--- config.mk ---
export PLATFORM = asap7
export DESIGN_NAME = seq_div_param
export DESIGN_NICKNAME = d
export VERILOG_FILES = /design/src/rtl/seq_div_param.sv
export SDC_FILE = /design/constraint.sdc
export NUM_CORES = 1
export LEC_CHECK = 0
export ABC_AREA = 1
export BUFFER_PORTS_ARGS = -buffer_cell BUFx2_ASAP7_75t_R
export CORE_MARGIN = 1.5
export CORE_UTILIZATION = 55
export CORNER = TC
export DETAILED_ROUTE_END_ITERATION = 10
export MAX_ROUTING_LAYER = M5
export PLACE_DENSITY = 0.81
export SYNTH_ARGS = -nofsm -noshare
export SYNTH_HDL_FRONTEND = slang
export SYNTH_SLANG_ARGS = --single-unit
--- constraint.sdc ---
# times in ps, capacitances in fF
create_clock -name clk -period 390 [get_ports clk]
set_input_delay 39 -clock clk [delete_from_list [all_inputs] [get_ports clk]]
set_output_delay 39 -clock clk [all_outputs]
set_load 1 [all_outputs]
--- src/rtl/seq_div_param.sv ---
// Sequential restoring divider: 2N-bit dividend / N-bit divisor -> N-bit quotient and remainder.
// A zero divisor or a quotient too wide for N bits is flagged at acceptance and is not iterated.
module seq_div_param #(
    parameter int N = 4
) (
    input  logic           clk,
    input  logic           reset,
    input  logic           start,
    input  logic [2*N-1:0] word1,
    input  logic [N-1:0]   word2,
    output logic [N-1:0]   quotient,
    output logic [N-1:0]   remainder,
    output logic           ready,
    output logic           done,
    output logic           div_by_zero,
    output logic           overflow
);

    // state | meaning
    // IDLE  | waiting for start; holds the last result and flags
    // CALC  | one restoring iteration per clock, count tracks remaining steps
    typedef enum logic {IDLE, CALC} state_t;

    localparam int CW = (N > 1) ? $clog2(N) : 1;

    state_t         state;
    logic [CW-1:0]  count;
    logic [2*N-1:0] dividend;
    logic [N-1:0]   divisor;
    logic [N:0]     diff;
    logic           lt;
    logic [2*N-1:0] dividend_next;

    assign diff = dividend[2*N-1:N-1] - {1'b0, divisor};
    assign lt   = diff[N];
    assign dividend_next = lt ? {dividend[2*N-2:0], 1'b0}
                              : {diff[N-1:0], dividend[N-2:0], 1'b1};

    assign quotient  = dividend[N-1:0];
    assign remainder = dividend[2*N-1:N];
    assign ready     = (state == IDLE) && reset;

    always_ff @(posedge clk or negedge reset) begin
        if (!reset) begin
            state       <= IDLE;
            count       <= '0;
            dividend    <= '0;
            divisor     <= '0;
            done        <= 1'b0;
            div_by_zero <= 1'b0;
            overflow    <= 1'b0;
        end else begin
            done <= 1'b0;
            case (state)
                IDLE: begin
                    if (start) begin
                        divisor <= word2;
                        // Error results reuse the working register: all-ones quotient, high word as remainder.
                        if (word2 == '0) begin
                            div_by_zero <= 1'b1;
                            overflow    <= 1'b0;
                            dividend    <= {word1[2*N-1:N], {N{1'b1}}};
                            done        <= 1'b1;
                        end else if (word1[2*N-1:N] >= word2) begin
                            div_by_zero <= 1'b0;
                            overflow    <= 1'b1;
                            dividend    <= {word1[2*N-1:N], {N{1'b1}}};
                            done        <= 1'b1;
                        end else begin
                            div_by_zero <= 1'b0;
                            overflow    <= 1'b0;
                            dividend    <= word1;
                            count       <= CW'(N - 1);
                            state       <= CALC;
                        end
                    end
                end
                CALC: begin
                    dividend <= dividend_next;
                    if (count == '0) begin
                        state <= IDLE;
                        done  <= 1'b1;
                    end else begin
                        count <= count - 1'b1;
                    end
                end
                default: state <= IDLE;
            endcase
        end
    end

endmodule

==> flow_metrics.py, run 1 <==
metrics = {
    "yosys": {
        "avgSynthCellArea_um2": 0.135,
        "syn_area_um2": 17.2,
        "synthCells": 127,
        "ys_types": 24,
        "synth-seq-cells": 18,
        "yosysWarnings": 1,
        "seq_area_frac_synth": 0.398,
    },
    "timing": {
        "fmax_mhz": 3340,
        "finalSetupViolCount": 0,
        "min_period_over_period": 0.768,
        "period_needed_ps": 300,
        "relSlewSlack": 0.738,
        "worst_pin_slew_ps": 83.7,
        "rsz0062_at_grt": "no",
        "hold_viol": 0,
        "skew_ps": 3.97,
        "slew_viol_final": 0,
        "setup_tns_ps": 0,
        "timing.hold.ws_ps": 10.9,
    },
    "clocking": {
        "htree_levels": 1,
        "cts_buffer_depth": 2,
        "cts_made_buffers": 3,
        "clk_pin_slew_worst_paths_ps": 32,
        "cts_setup_buffers": 0,
        "clock_latency_ps": 45,
        "clockRootBuffer": "BUFx2",
        "tritoncts": "done",
        "cts.sinks": 18,
    },
    "floorplanning": {
        "dieArea_um2": 73.7,
        "io_pins": 27,
        "start_util": 0.571,
        "die_h_um": 8.59,
        "core_um2": 30.0,
        "die_width_um": 8.59,
        "rows": 20,
    },
    "worst_setup_path": {
        "crit_type": "reg2reg",
        "cp.buffers_inverters": 1,
        "worstPathArrival_ps": 328,
        "cp_slowest_cell": "DFFASRHQNx1",
        "worstPathRequired_ps": 418,
        "crit_family": "simple AND/OR/NAND/NOR gates",
        "end_kind": "register",
        "crit_path_start_kind": "register",
        "path_cells": "INVx1 > NOR2x1 > FAx1 > AOI21x1 > OAI21x1 > NAND2x1 > NAND2x2 > NOR2x1 > OAI21x1",
        "critPathMaxFanout": 4,
        "slowest_delay_ps": 75,
    },
    "global_routing": {
        "grt_max_degree": 20,
        "grt_remaining_overflow": 0,
        "grt_pass1_vias": 1234,
        "grtUsageTotal": 0.0746,
        "grt_pass1_wl_um": 558,
    },
    "detailed_routing": {
        "wl_um": 330,
        "first_pass_iters": 3,
        "drt_iter0_markers": 38,
        "vias_per_cell": 5.86,
        "num_vias": 1255,
        "routedWlPerCell_um": 1.54,
        "drc": 0,
        "ant_nets": 0,
    },
    "placed_design": {
        "port_buffers": 26,
        "gp_congestion": 0.564,
        "dpl.hpwl_um": 274,
    },
    "cells_and_area": {
        "nets": 192,
        "drive_above_1_share": 0.282,
        "fillers": 170,
        "fin_util": 0.712,
        "area_delta_synth_final_pct": 24.6,
        "regArea_um2": 6.82,
        "multi_input_area_um2": 8.94,
        "antenna_cells": 0,
    },
    "power": {
        "peakVddDrop_v": 0.0110,
        "p_leak_nw": 12.3,
        "p_per_area_mw_per_mm2": 18800,
    },
    "job": {
        "maxCapViolCount": 0,
    },
    "outcome": {
        "status": "finished clean",
    },
    "worst_hold_path": {
        "hold_class": "in2reg",
    },
}
where the power goes:
| group | switching [mW] | internal, mW | total, mW |
|---|---|---|---|
| registers | 0.0288 | 0.0951 | 0.124 |
| logic | 0.141 | 0.104 | 0.245 |
| clock network | 0.0171 | 0.0165 | 0.0336 |
| total | 0.187 | 0.216 | 0.403 |
synthesized netlist by cell type:
master,instances,area [um^2]
AND3x1,4,0.350
MAJx2,2,0.262
INVx2,4,0.233
AO21x1,8,0.700
OR4x1,1,0.102
AND2x2,4,0.350
AO221x1,3,0.437
INVx1,20,0.875
FAx1,2,0.408
INVx5,1,0.102
AOI21x1,5,0.583
AOI22x1,6,0.875
OA21x2,1,0.102
DFFASRHQNx1,18,6.82
XOR2x2,1,0.160
XNOR2x2,3,0.481
NAND2x1,14,1.22
AO22x1,2,0.262
NAND3x1,1,0.160
TIEHIx1,1,0.0437
OAI21x1,11,1.28
BUFx2,2,0.146
NAND2x2,1,0.146
NOR2x1,12,1.05
worst reg2reg max path, delay by kind of cell, from the launching register on:
family	cells	stage delay (ps)
and+or+nand+nor	4	81
adders and majority gates	1	40
AOI/OAI and AO/OA	3	62
buffers and inverters	1	25
DFF	1	75
stage by stage:
stage	setup slack [ps]	cells	instance area, um^2	total power, mW
2_1_floorplan	102	144	17.9	0.326
3_3_place_gp	94.2	209	20.9	0.368
3_5_place_dp	90.0	209	20.9	0.372
4_1_cts	88.8	214	21.4	0.405
5_1_grt	70.7	214	21.4	0.421
6_report	90.3	214	21.4	0.403
metal layers:
layer	routed length [um]	up-vias	GRT usage
M4	28	18	0.0168
M6	0	0	-
M2	123	673	0.122
M5	19	0	0.0275
M1	-	483	-
M3	159	81	0.113
M7	0	-	-
registers in the layout, summed over array words and instances (netlist names):
name	count
count	2
div_by_zero	1
dividend	8
divisor	4
done	1
overflow	1
state	1
layout make-up:
| cell class | count | share of cell area |
|---|---|---|
| flip-flops and latches | 18 | 0.319 |
| clock buffers | 4 | 0.0184 |
| multi-input cells | 81 | 0.418 |
| tie cells | 18 | 0.0368 |
| inverters | 25 | 0.0566 |
| well taps | 40 | 0.0546 |
| repair buffers | 28 | 0.0962 |
placed cells by master (no fill, tap or decap):
master	count
INVx5	1
BUFx3	1
AOI21x1	5
OR4x1	1
OA21x2	1
XNOR2x2	3
BUFx8	1
INVx1	20
DFFASRHQNx1	18
OAI21x1	11
NAND3x1	1
FAx1	2
AOI22x1	6
AND2x2	4
BUFx2	30
AND3x1	4
TIEHIx1	18
NAND2x2	1
NOR2x1	12
INVx2	4
AO22x1	2
AO221x1	3
XOR2x2	1
AO21x1	8
MAJx2	2
NAND2x1	14
kinds of logic after synthesis:
| family | Yosys count | share of synthesized area |
|---|---|---|
| flops | 18 | 0.398 |
| other cells | 1 | 0.00255 |
| xor+xnor | 4 | 0.0374 |
| buf+inv | 27 | 0.0790 |
| fa+ha+maj | 4 | 0.0391 |
| compound gates | 36 | 0.247 |
| simple gates | 37 | 0.197 |
timing repair:
| action | CTS | global route |
|---|---|---|
| hold buffers | 1 | 0 |
| gates resized for setup | 0 | 0 |
| endpoints found under the hold margin | 18 | 0 |
worst paths after layout:
kind | slack [ps] | endpoint | start | cells past startpoint
max in group asynchronous | 354 | count[0] | reset | 2
min in group asynchronous | 11 | dividend[1] | reset | 2
max | 90 | dividend[7] | dividend[3] | 9
max reg2reg | 90 | dividend[7] | dividend[3] | 9
min | 11 | dividend[5] | word1[5] | 3
min reg2reg | 58 | div_by_zero | div_by_zero | 1
Power figures use the tool's default switching activity.
==> run 2: changes to the inputs <==
==> config.mk (replaced) <==
export PLATFORM = asap7
export DESIGN_NAME = seq_div_param
export DESIGN_NICKNAME = d
export VERILOG_FILES = /design/src/rtl/seq_div_param.sv
export SDC_FILE = /design/constraint.sdc
export NUM_CORES = 1
export LEC_CHECK = 0
export ABC_AREA = 0
export BUFFER_PORTS_ARGS = -buffer_cell BUFx2_ASAP7_75t_R
export CORE_MARGIN = 1.5
export CORE_UTILIZATION = 50
export CORNER = TC
export DETAILED_ROUTE_END_ITERATION = 10
export MAX_ROUTING_LAYER = M5
export PLACE_DENSITY = 0.77
export SYNTH_ARGS = -nofsm -noshare
export SYNTH_HDL_FRONTEND = slang
export SYNTH_SLANG_ARGS = --single-unit
==> constraint.sdc (replaced) <==
# times in ps, capacitances in fF
create_clock -name clk -period 270 [get_ports clk]
set_input_delay 27 -clock clk [delete_from_list [all_inputs] [get_ports clk]]
set_output_delay 27 -clock clk [all_outputs]
set_load 1 [all_outputs]
==> run 2 against run 1 <==
The run now ends with negative setup slack unresolved; core utilization down 3.2 points; highest routed layer unchanged; largest cell class unchanged; cell count up 7.9%; combinational power up 43%; cell area up 7.2%; sequential share of layout area down 2.1 points; global-route usage up 0.13 points.
==> flow_metrics.py, run 2 <==
metrics = {
    "global_routing": {
        "grt_pass1_vias": 1342,
        "grt_max_degree": 21,
        "grt_pass1_wl_um": 601,
        "grt_remaining_overflow": 0,
        "grtUsageTotal": 0.0758,
    },
    "worst_setup_path": {
        "cp.buffers_inverters": 1,
        "worstPathRequired_ps": 303,
        "cp_slowest_cell": "DFFASRHQNx1",
        "slowest_delay_ps": 64,
        "crit_path_start_kind": "register",
        "reg2reg_depth": 8,
        "crit_cells": 8,
        "crit_type": "reg2reg",
        "crit_family": "simple AND/OR/NAND/NOR gates",
        "r2r_end": "dividend[4]",
        "endpoint": "dividend[4]",
        "critPathMaxFanout": 7,
        "end_kind": "register",
        "r2r_setup_slack_ps": -30,
        "startpoint": "divisor[0]",
        "worstPathArrival_ps": 334,
        "worstReg2RegStart": "divisor[0]",
        "path_cells": "INVx1 > AND2x2 > FAx1 > OR2x2 > AO221x2 > AO21x2 > AND5x1 > OR3x2",
    },
    "placed_design": {
        "gp_congestion": 0.552,
        "port_buffers": 26,
        "dpl.hpwl_um": 278,
    },
    "power": {
        "peakVddDrop_v": 0.00692,
        "p_per_area_mw_per_mm2": 24900,
        "p_leak_nw": 14.8,
    },
    "cells_and_area": {
        "regArea_um2": 6.82,
        "nets": 207,
        "final_cell_mix": "BUFx2 (31), INVx1 (19), AO21x1 (19)",
        "antenna_cells": 0,
        "fin_util": 0.680,
        "reg_top3": "dividend x8, divisor x4, count x2",
        "multi_input_area_um2": 9.62,
        "largest_reg_flops": 8,
        "drive_above_1_share": 0.429,
        "fillers": 199,
        "area_delta_synth_final_pct": 28.3,
        "final_common_cell": "BUFx2",
        "top_register": "dividend",
    },
    "timing": {
        "fin_ws_ps": -30.5,
        "rsz0062_at_grt": "yes",
        "period_needed_ps": 300,
        "relSlewSlack": 0.694,
        "slew_viol_final": 0,
        "fmax_mhz": 3330,
        "timing.hold.ws_ps": 0.799,
        "skew_ps": 3.39,
        "hold_viol": 0,
        "min_period_over_period": 1.11,
        "worst_pin_slew_ps": 97.9,
        "finalSetupViolCount": 5,
    },
    "detailed_routing": {
        "wl_m3_um": 163,
        "dr_wl_m4_um": 38,
        "vias_per_cell": 5.89,
        "drt_iter0_markers": 43,
        "first_pass_iters": 2,
        "ant_nets": 0,
        "drc": 0,
        "routedWlPerCell_um": 1.51,
        "wl_um": 348,
        "wl_m2_um": 132,
        "num_vias": 1360,
    },
    "clocking": {
        "cts_made_buffers": 3,
        "cts_buffer_depth": 2,
        "cts.sinks": 18,
        "clk_pin_slew_worst_paths_ps": 32,
        "tritoncts": "done",
        "clock_latency_ps": 45,
        "clockRootBuffer": "BUFx2",
        "htree_levels": 1,
    },
    "floorplanning": {
        "dieArea_um2": 80.5,
        "die_width_um": 8.97,
        "start_util": 0.530,
        "rows": 21,
        "core_um2": 33.7,
        "die_h_um": 8.97,
        "io_pins": 27,
    },
    "yosys": {
        "yosysWarnings": 1,
        "yosys-top-cells-area": "DFFASRHQNx1 (38%), AO21x1 (9.3%), NAND2x1 (5.4%)",
        "ys_types": 34,
        "synth-seq-cells": 18,
        "synth_ff_type": "DFFASRHQNx1",
        "synthCells": 134,
        "avgSynthCellArea_um2": 0.133,
        "synthTopCellsByCount": "AO21x1 (19), INVx1 (19), DFFASRHQNx1 (18)",
        "seq_area_frac_synth": 0.382,
        "async_flop_share": 1.00,
        "synth_top_area_share": 0.382,
        "syn_area_um2": 17.8,
        "synth_area_leader_cell": "DFFASRHQNx1",
    },
    "worst_hold_path": {
        "hold_class": "in2async",
    },
    "job": {
        "maxCapViolCount": 0,
    },
    "outcome": {
        "violations": "negative setup slack",
        "status": "finished with violations",
    },
}
-- run 2: cell type report --
type / count / share of cell area
Clock buffer: 4 / 0.0172
Multi-Input combinational cell: 88 / 0.420
Tap cell: 42 / 0.0535
Sequential cell: 18 / 0.298
Inverter: 22 / 0.0458
Tie cell: 18 / 0.0344
Timing Repair Buffer: 39 / 0.131
-- run 2: layer usage --
layer | global-route usage | vias to the layer above | part of all wire
M7 | - | - | 0
M6 | - | 0 | 0
M5 | 0.0195 | 0 | 0.037
M4 | 0.0182 | 13 | 0.11
M3 | 0.112 | 78 | 0.47
M2 | 0.133 | 728 | 0.38
M1 | - | 541 | -
-- run 2: worst min-delay path by stage --
stage	start	to	slack (ps)	depth (start not counted)
2_1_floorplan	reset	count[0]	6	0
3_3_place_gp	reset	dividend[2]	40	1
3_5_place_dp	reset	dividend[2]	41	1
4_1_cts	reset	dividend[2]	0.5	2
5_1_grt	reset	dividend[0]	1	2
6_report	reset	dividend[2]	0.8	2
-- run 2: worst register-to-register path: stages (launching register included) --
cell and delay, ps:
DFFASRHQNx1 64, INVx1 14, AND2x2 23, FAx1 30, OR2x2 29, AO221x2 34
AO21x2 35, AND5x1 42, OR3x2 18
-- run 2: timing repair --
item / in CTS / in global routing
hold buffers: 1 / 1
setup buffers: 2 / 1
pin swaps: 3 / 2
cloned: 0 / 0
setup endpoints to repair: 5 / 5
hold endpoints to repair: 18 / 1
resized for setup: 1 / 0
-- run 2: report_power, final --
part           total [mW]  leakage [nW]  switching, mW  internal, mW
Combinational       0.351          11.2          0.168         0.183
Clock              0.0485         0.443         0.0247        0.0239
Sequential          0.171          3.23         0.0316         0.140
Total               0.571          14.8          0.224         0.346
-- run 2: through the flow --
step	power (mW)	setup TNS [ps]	setup WS, ps	std cells	area, um^2
after global routing	0.594	-183	-38.7	231	22.9
after CTS	0.570	-140	-30.3	229	22.7
after floorplan	0.430	-169	-39.7	151	18.6
after detailed placement	0.510	-153	-36.0	222	22.0
final	0.571	-137	-30.5	231	22.9
after global placement	0.505	-125	-28.3	222	22.0
-- run 2: kinds of logic after synthesis --
kind of cell	Yosys count	share of synthesized area
compound gates	44	0.286
simple gates	41	0.218
buf+inv	27	0.0792
flops	18	0.382
fa+ha+maj	2	0.0229
xor+xnor	1	0.00899
other cells	1	0.00245
==> run 3: changes to the inputs <==
--- a/config.mk
+++ b/config.mk
@@ -7,12 +7,16 @@
 export LEC_CHECK = 0
 export ABC_AREA = 0
 export BUFFER_PORTS_ARGS = -buffer_cell BUFx2_ASAP7_75t_R
+export CELL_PAD_IN_SITES_DETAIL_PLACEMENT = 1
+export CELL_PAD_IN_SITES_GLOBAL_PLACEMENT = 1
 export CORE_MARGIN = 1.5
-export CORE_UTILIZATION = 50
+export CORE_UTILIZATION = 39
 export CORNER = TC
 export DETAILED_ROUTE_END_ITERATION = 10
+export GPL_ROUTABILITY_DRIVEN = 1
 export MAX_ROUTING_LAYER = M5
-export PLACE_DENSITY = 0.77
+export PLACE_DENSITY_LB_ADDON = 0.1
+export RECOVER_POWER = 50
 export SYNTH_ARGS = -nofsm -noshare
 export SYNTH_HDL_FRONTEND = slang
 export SYNTH_SLANG_ARGS = --single-unit
==> run 3 against run 2 <==
The flow finishes with violations (negative hold slack, negative setup slack); clock power increased by 3%; die area increased by 18%; cell count increased by 1.7%; sequential power about the same; hold slack got worse by 0.90 ps; first-iteration DRC count increased by 19%; highest routed layer unchanged.
==> flow_metrics.py, run 3 (same netlist as run 2, synthesis figures left out) <==
metrics = {
    "cells_and_area": {
        "reg_top3": "dividend x8, divisor x4, count x2",
        "final_common_cell": "BUFx2",
        "antenna_cells": 0,
        "fillers": 328,
        "design_area_um2": 22.9,
        "largest_reg_flops": 8,
        "drive_above_1_share": 0.422,
        "final_cell_mix": "BUFx2 (31), INVx1 (19), AO21x1 (19)",
        "nets": 205,
        "area_delta_synth_final_pct": 28.3,
        "top_register": "dividend",
    },
    "global_routing": {
        "grt_remaining_overflow": 0,
        "grt_max_degree": 21,
        "grtUsageTotal": 0.0678,
        "grt_pass1_vias": 1355,
        "grt_pass1_wl_um": 648,
    },
    "floorplanning": {
        "core_um2": 43.7,
        "io_pins": 27,
        "die_width_um": 9.76,
        "start_util": 0.408,
        "rows": 24,
        "die_h_um": 9.76,
        "dieArea_um2": 95.3,
    },
    "timing": {
        "hold_viol": 1,
        "fmax_mhz": 3250,
        "worst_pin_slew_ps": 101,
        "fin_ws_ps": -38.0,
        "skew_ps": 3.43,
        "relSlewSlack": 0.685,
        "rsz0062_at_grt": "yes",
        "timing.hold.ws_ps": -0.101,
        "min_period_over_period": 1.14,
        "slew_viol_final": 0,
        "finalSetupViolCount": 5,
        "period_needed_ps": 308,
    },
    "worst_setup_path": {
        "worstReg2RegStart": "divisor[0]",
        "crit_path_start_kind": "register",
        "startpoint": "divisor[0]",
        "reg2reg_depth": 8,
        "worstPathRequired_ps": 301,
        "worstPathArrival_ps": 339,
        "r2r_end": "dividend[4]",
        "r2r_setup_slack_ps": -38,
        "end_kind": "register",
        "critPathMaxFanout": 7,
        "crit_type": "reg2reg",
    },
    "clocking": {
        "tritoncts": "done",
        "cts_made_buffers": 3,
        "cts_buffer_depth": 2,
        "clock_latency_ps": 46,
        "cts.sinks": 18,
        "clockRootBuffer": "BUFx2",
        "htree_levels": 1,
        "clk_pin_slew_worst_paths_ps": 34,
    },
    "detailed_routing": {
        "num_vias": 1314,
        "drt_iter0_markers": 51,
        "routedWlPerCell_um": 1.65,
        "drc": 0,
        "wl_um": 387,
        "first_pass_iters": 3,
        "ant_nets": 0,
        "vias_per_cell": 5.59,
    },
    "placed_design": {
        "port_buffers": 26,
        "gp_congestion": 0.523,
        "preCtsSetupSlack_ps": -47.8,
        "dpl.hpwl_um": 314,
        "dpl_cell_area_um2": 22.1,
    },
    "power": {
        "p_per_area_mw_per_mm2": 24800,
        "peakVddDrop_v": 0.00392,
        "p_leak_nw": 14.6,
    },
    "job": {
        "maxCapViolCount": 0,
    },
    "outcome": {
        "violations": "negative hold slack, negative setup slack",
        "status": "finished with violations",
    },
    "worst_hold_path": {
        "hold_class": "in2async",
    },
}
## run 3: changes by cell type in the layout (fill, tap and decap cells not counted), sizes merged
cell / before / now
BUF: 43 / 41
## run 3: power by group
group / total [mW] / internal (mW) / switching (mW)
clock network: 0.0501 / 0.0239 / 0.0262
registers: 0.172 / 0.140 / 0.0326
logic: 0.346 / 0.178 / 0.168
## run 3: layout make-up
cell class	count	area, um^2	share of cell area
tie	18	0.787	0.0344
tap	48	1.40	0.0611
sequential	18	6.82	0.298
inverter	22	1.05	0.0458
multi-input combinational	88	9.62	0.420
timing repair buffer	37	2.83	0.123
clock buffer	4	0.394	0.0172
## run 3: worst max-delay path by stage
stage	endpoint	slack, ps	depth (start not counted)
6_report	dividend[4]	-38	8
5_1_grt	dividend[4]	-46	8
4_1_cts	dividend[4]	-47	8
3_5_place_dp	dividend[5]	-48	8
3_3_place_gp	dividend[7]	-38	8
2_1_floorplan	dividend[4]	-40	7
## run 3: per-layer routing
metal / wire (um) / GRT usage
M2: 170 / 0.118
M3: 188 / 0.102
M4: 19 / 0.0193
M5: 9 / 0.0139
M6: 0 / -
M7: 0 / -
## run 3: metrics by stage
step	cells	util	power (mW)	setup TNS [ps]
6_report	235	0.524	0.568	-175
5_1_grt	235	0.524	0.592	-221
4_1_cts	233	0.520	0.568	-214
3_5_place_dp	227	0.506	0.510	-216
3_3_place_gp	227	0.506	0.505	-174
2_1_floorplan	151	-	0.430	-169
## run 3: what timing repair did
action	CTS	global route
hold buffers	1	1
pin swaps	3	1
endpoints found under the hold margin	18	1
setup buffers	1	1
setup endpoints to repair	5	5
resized for setup	1	0
## run 3: worst max-delay path, cell delays in order, from the launching register on
cell and delay, ps:
DFFASRHQNx1 65, INVx1 14, AND2x2 24, FAx1 31
OR2x2 29, AO221x2 34, AO21x2 35, AND5x1 41
OR3x2 18
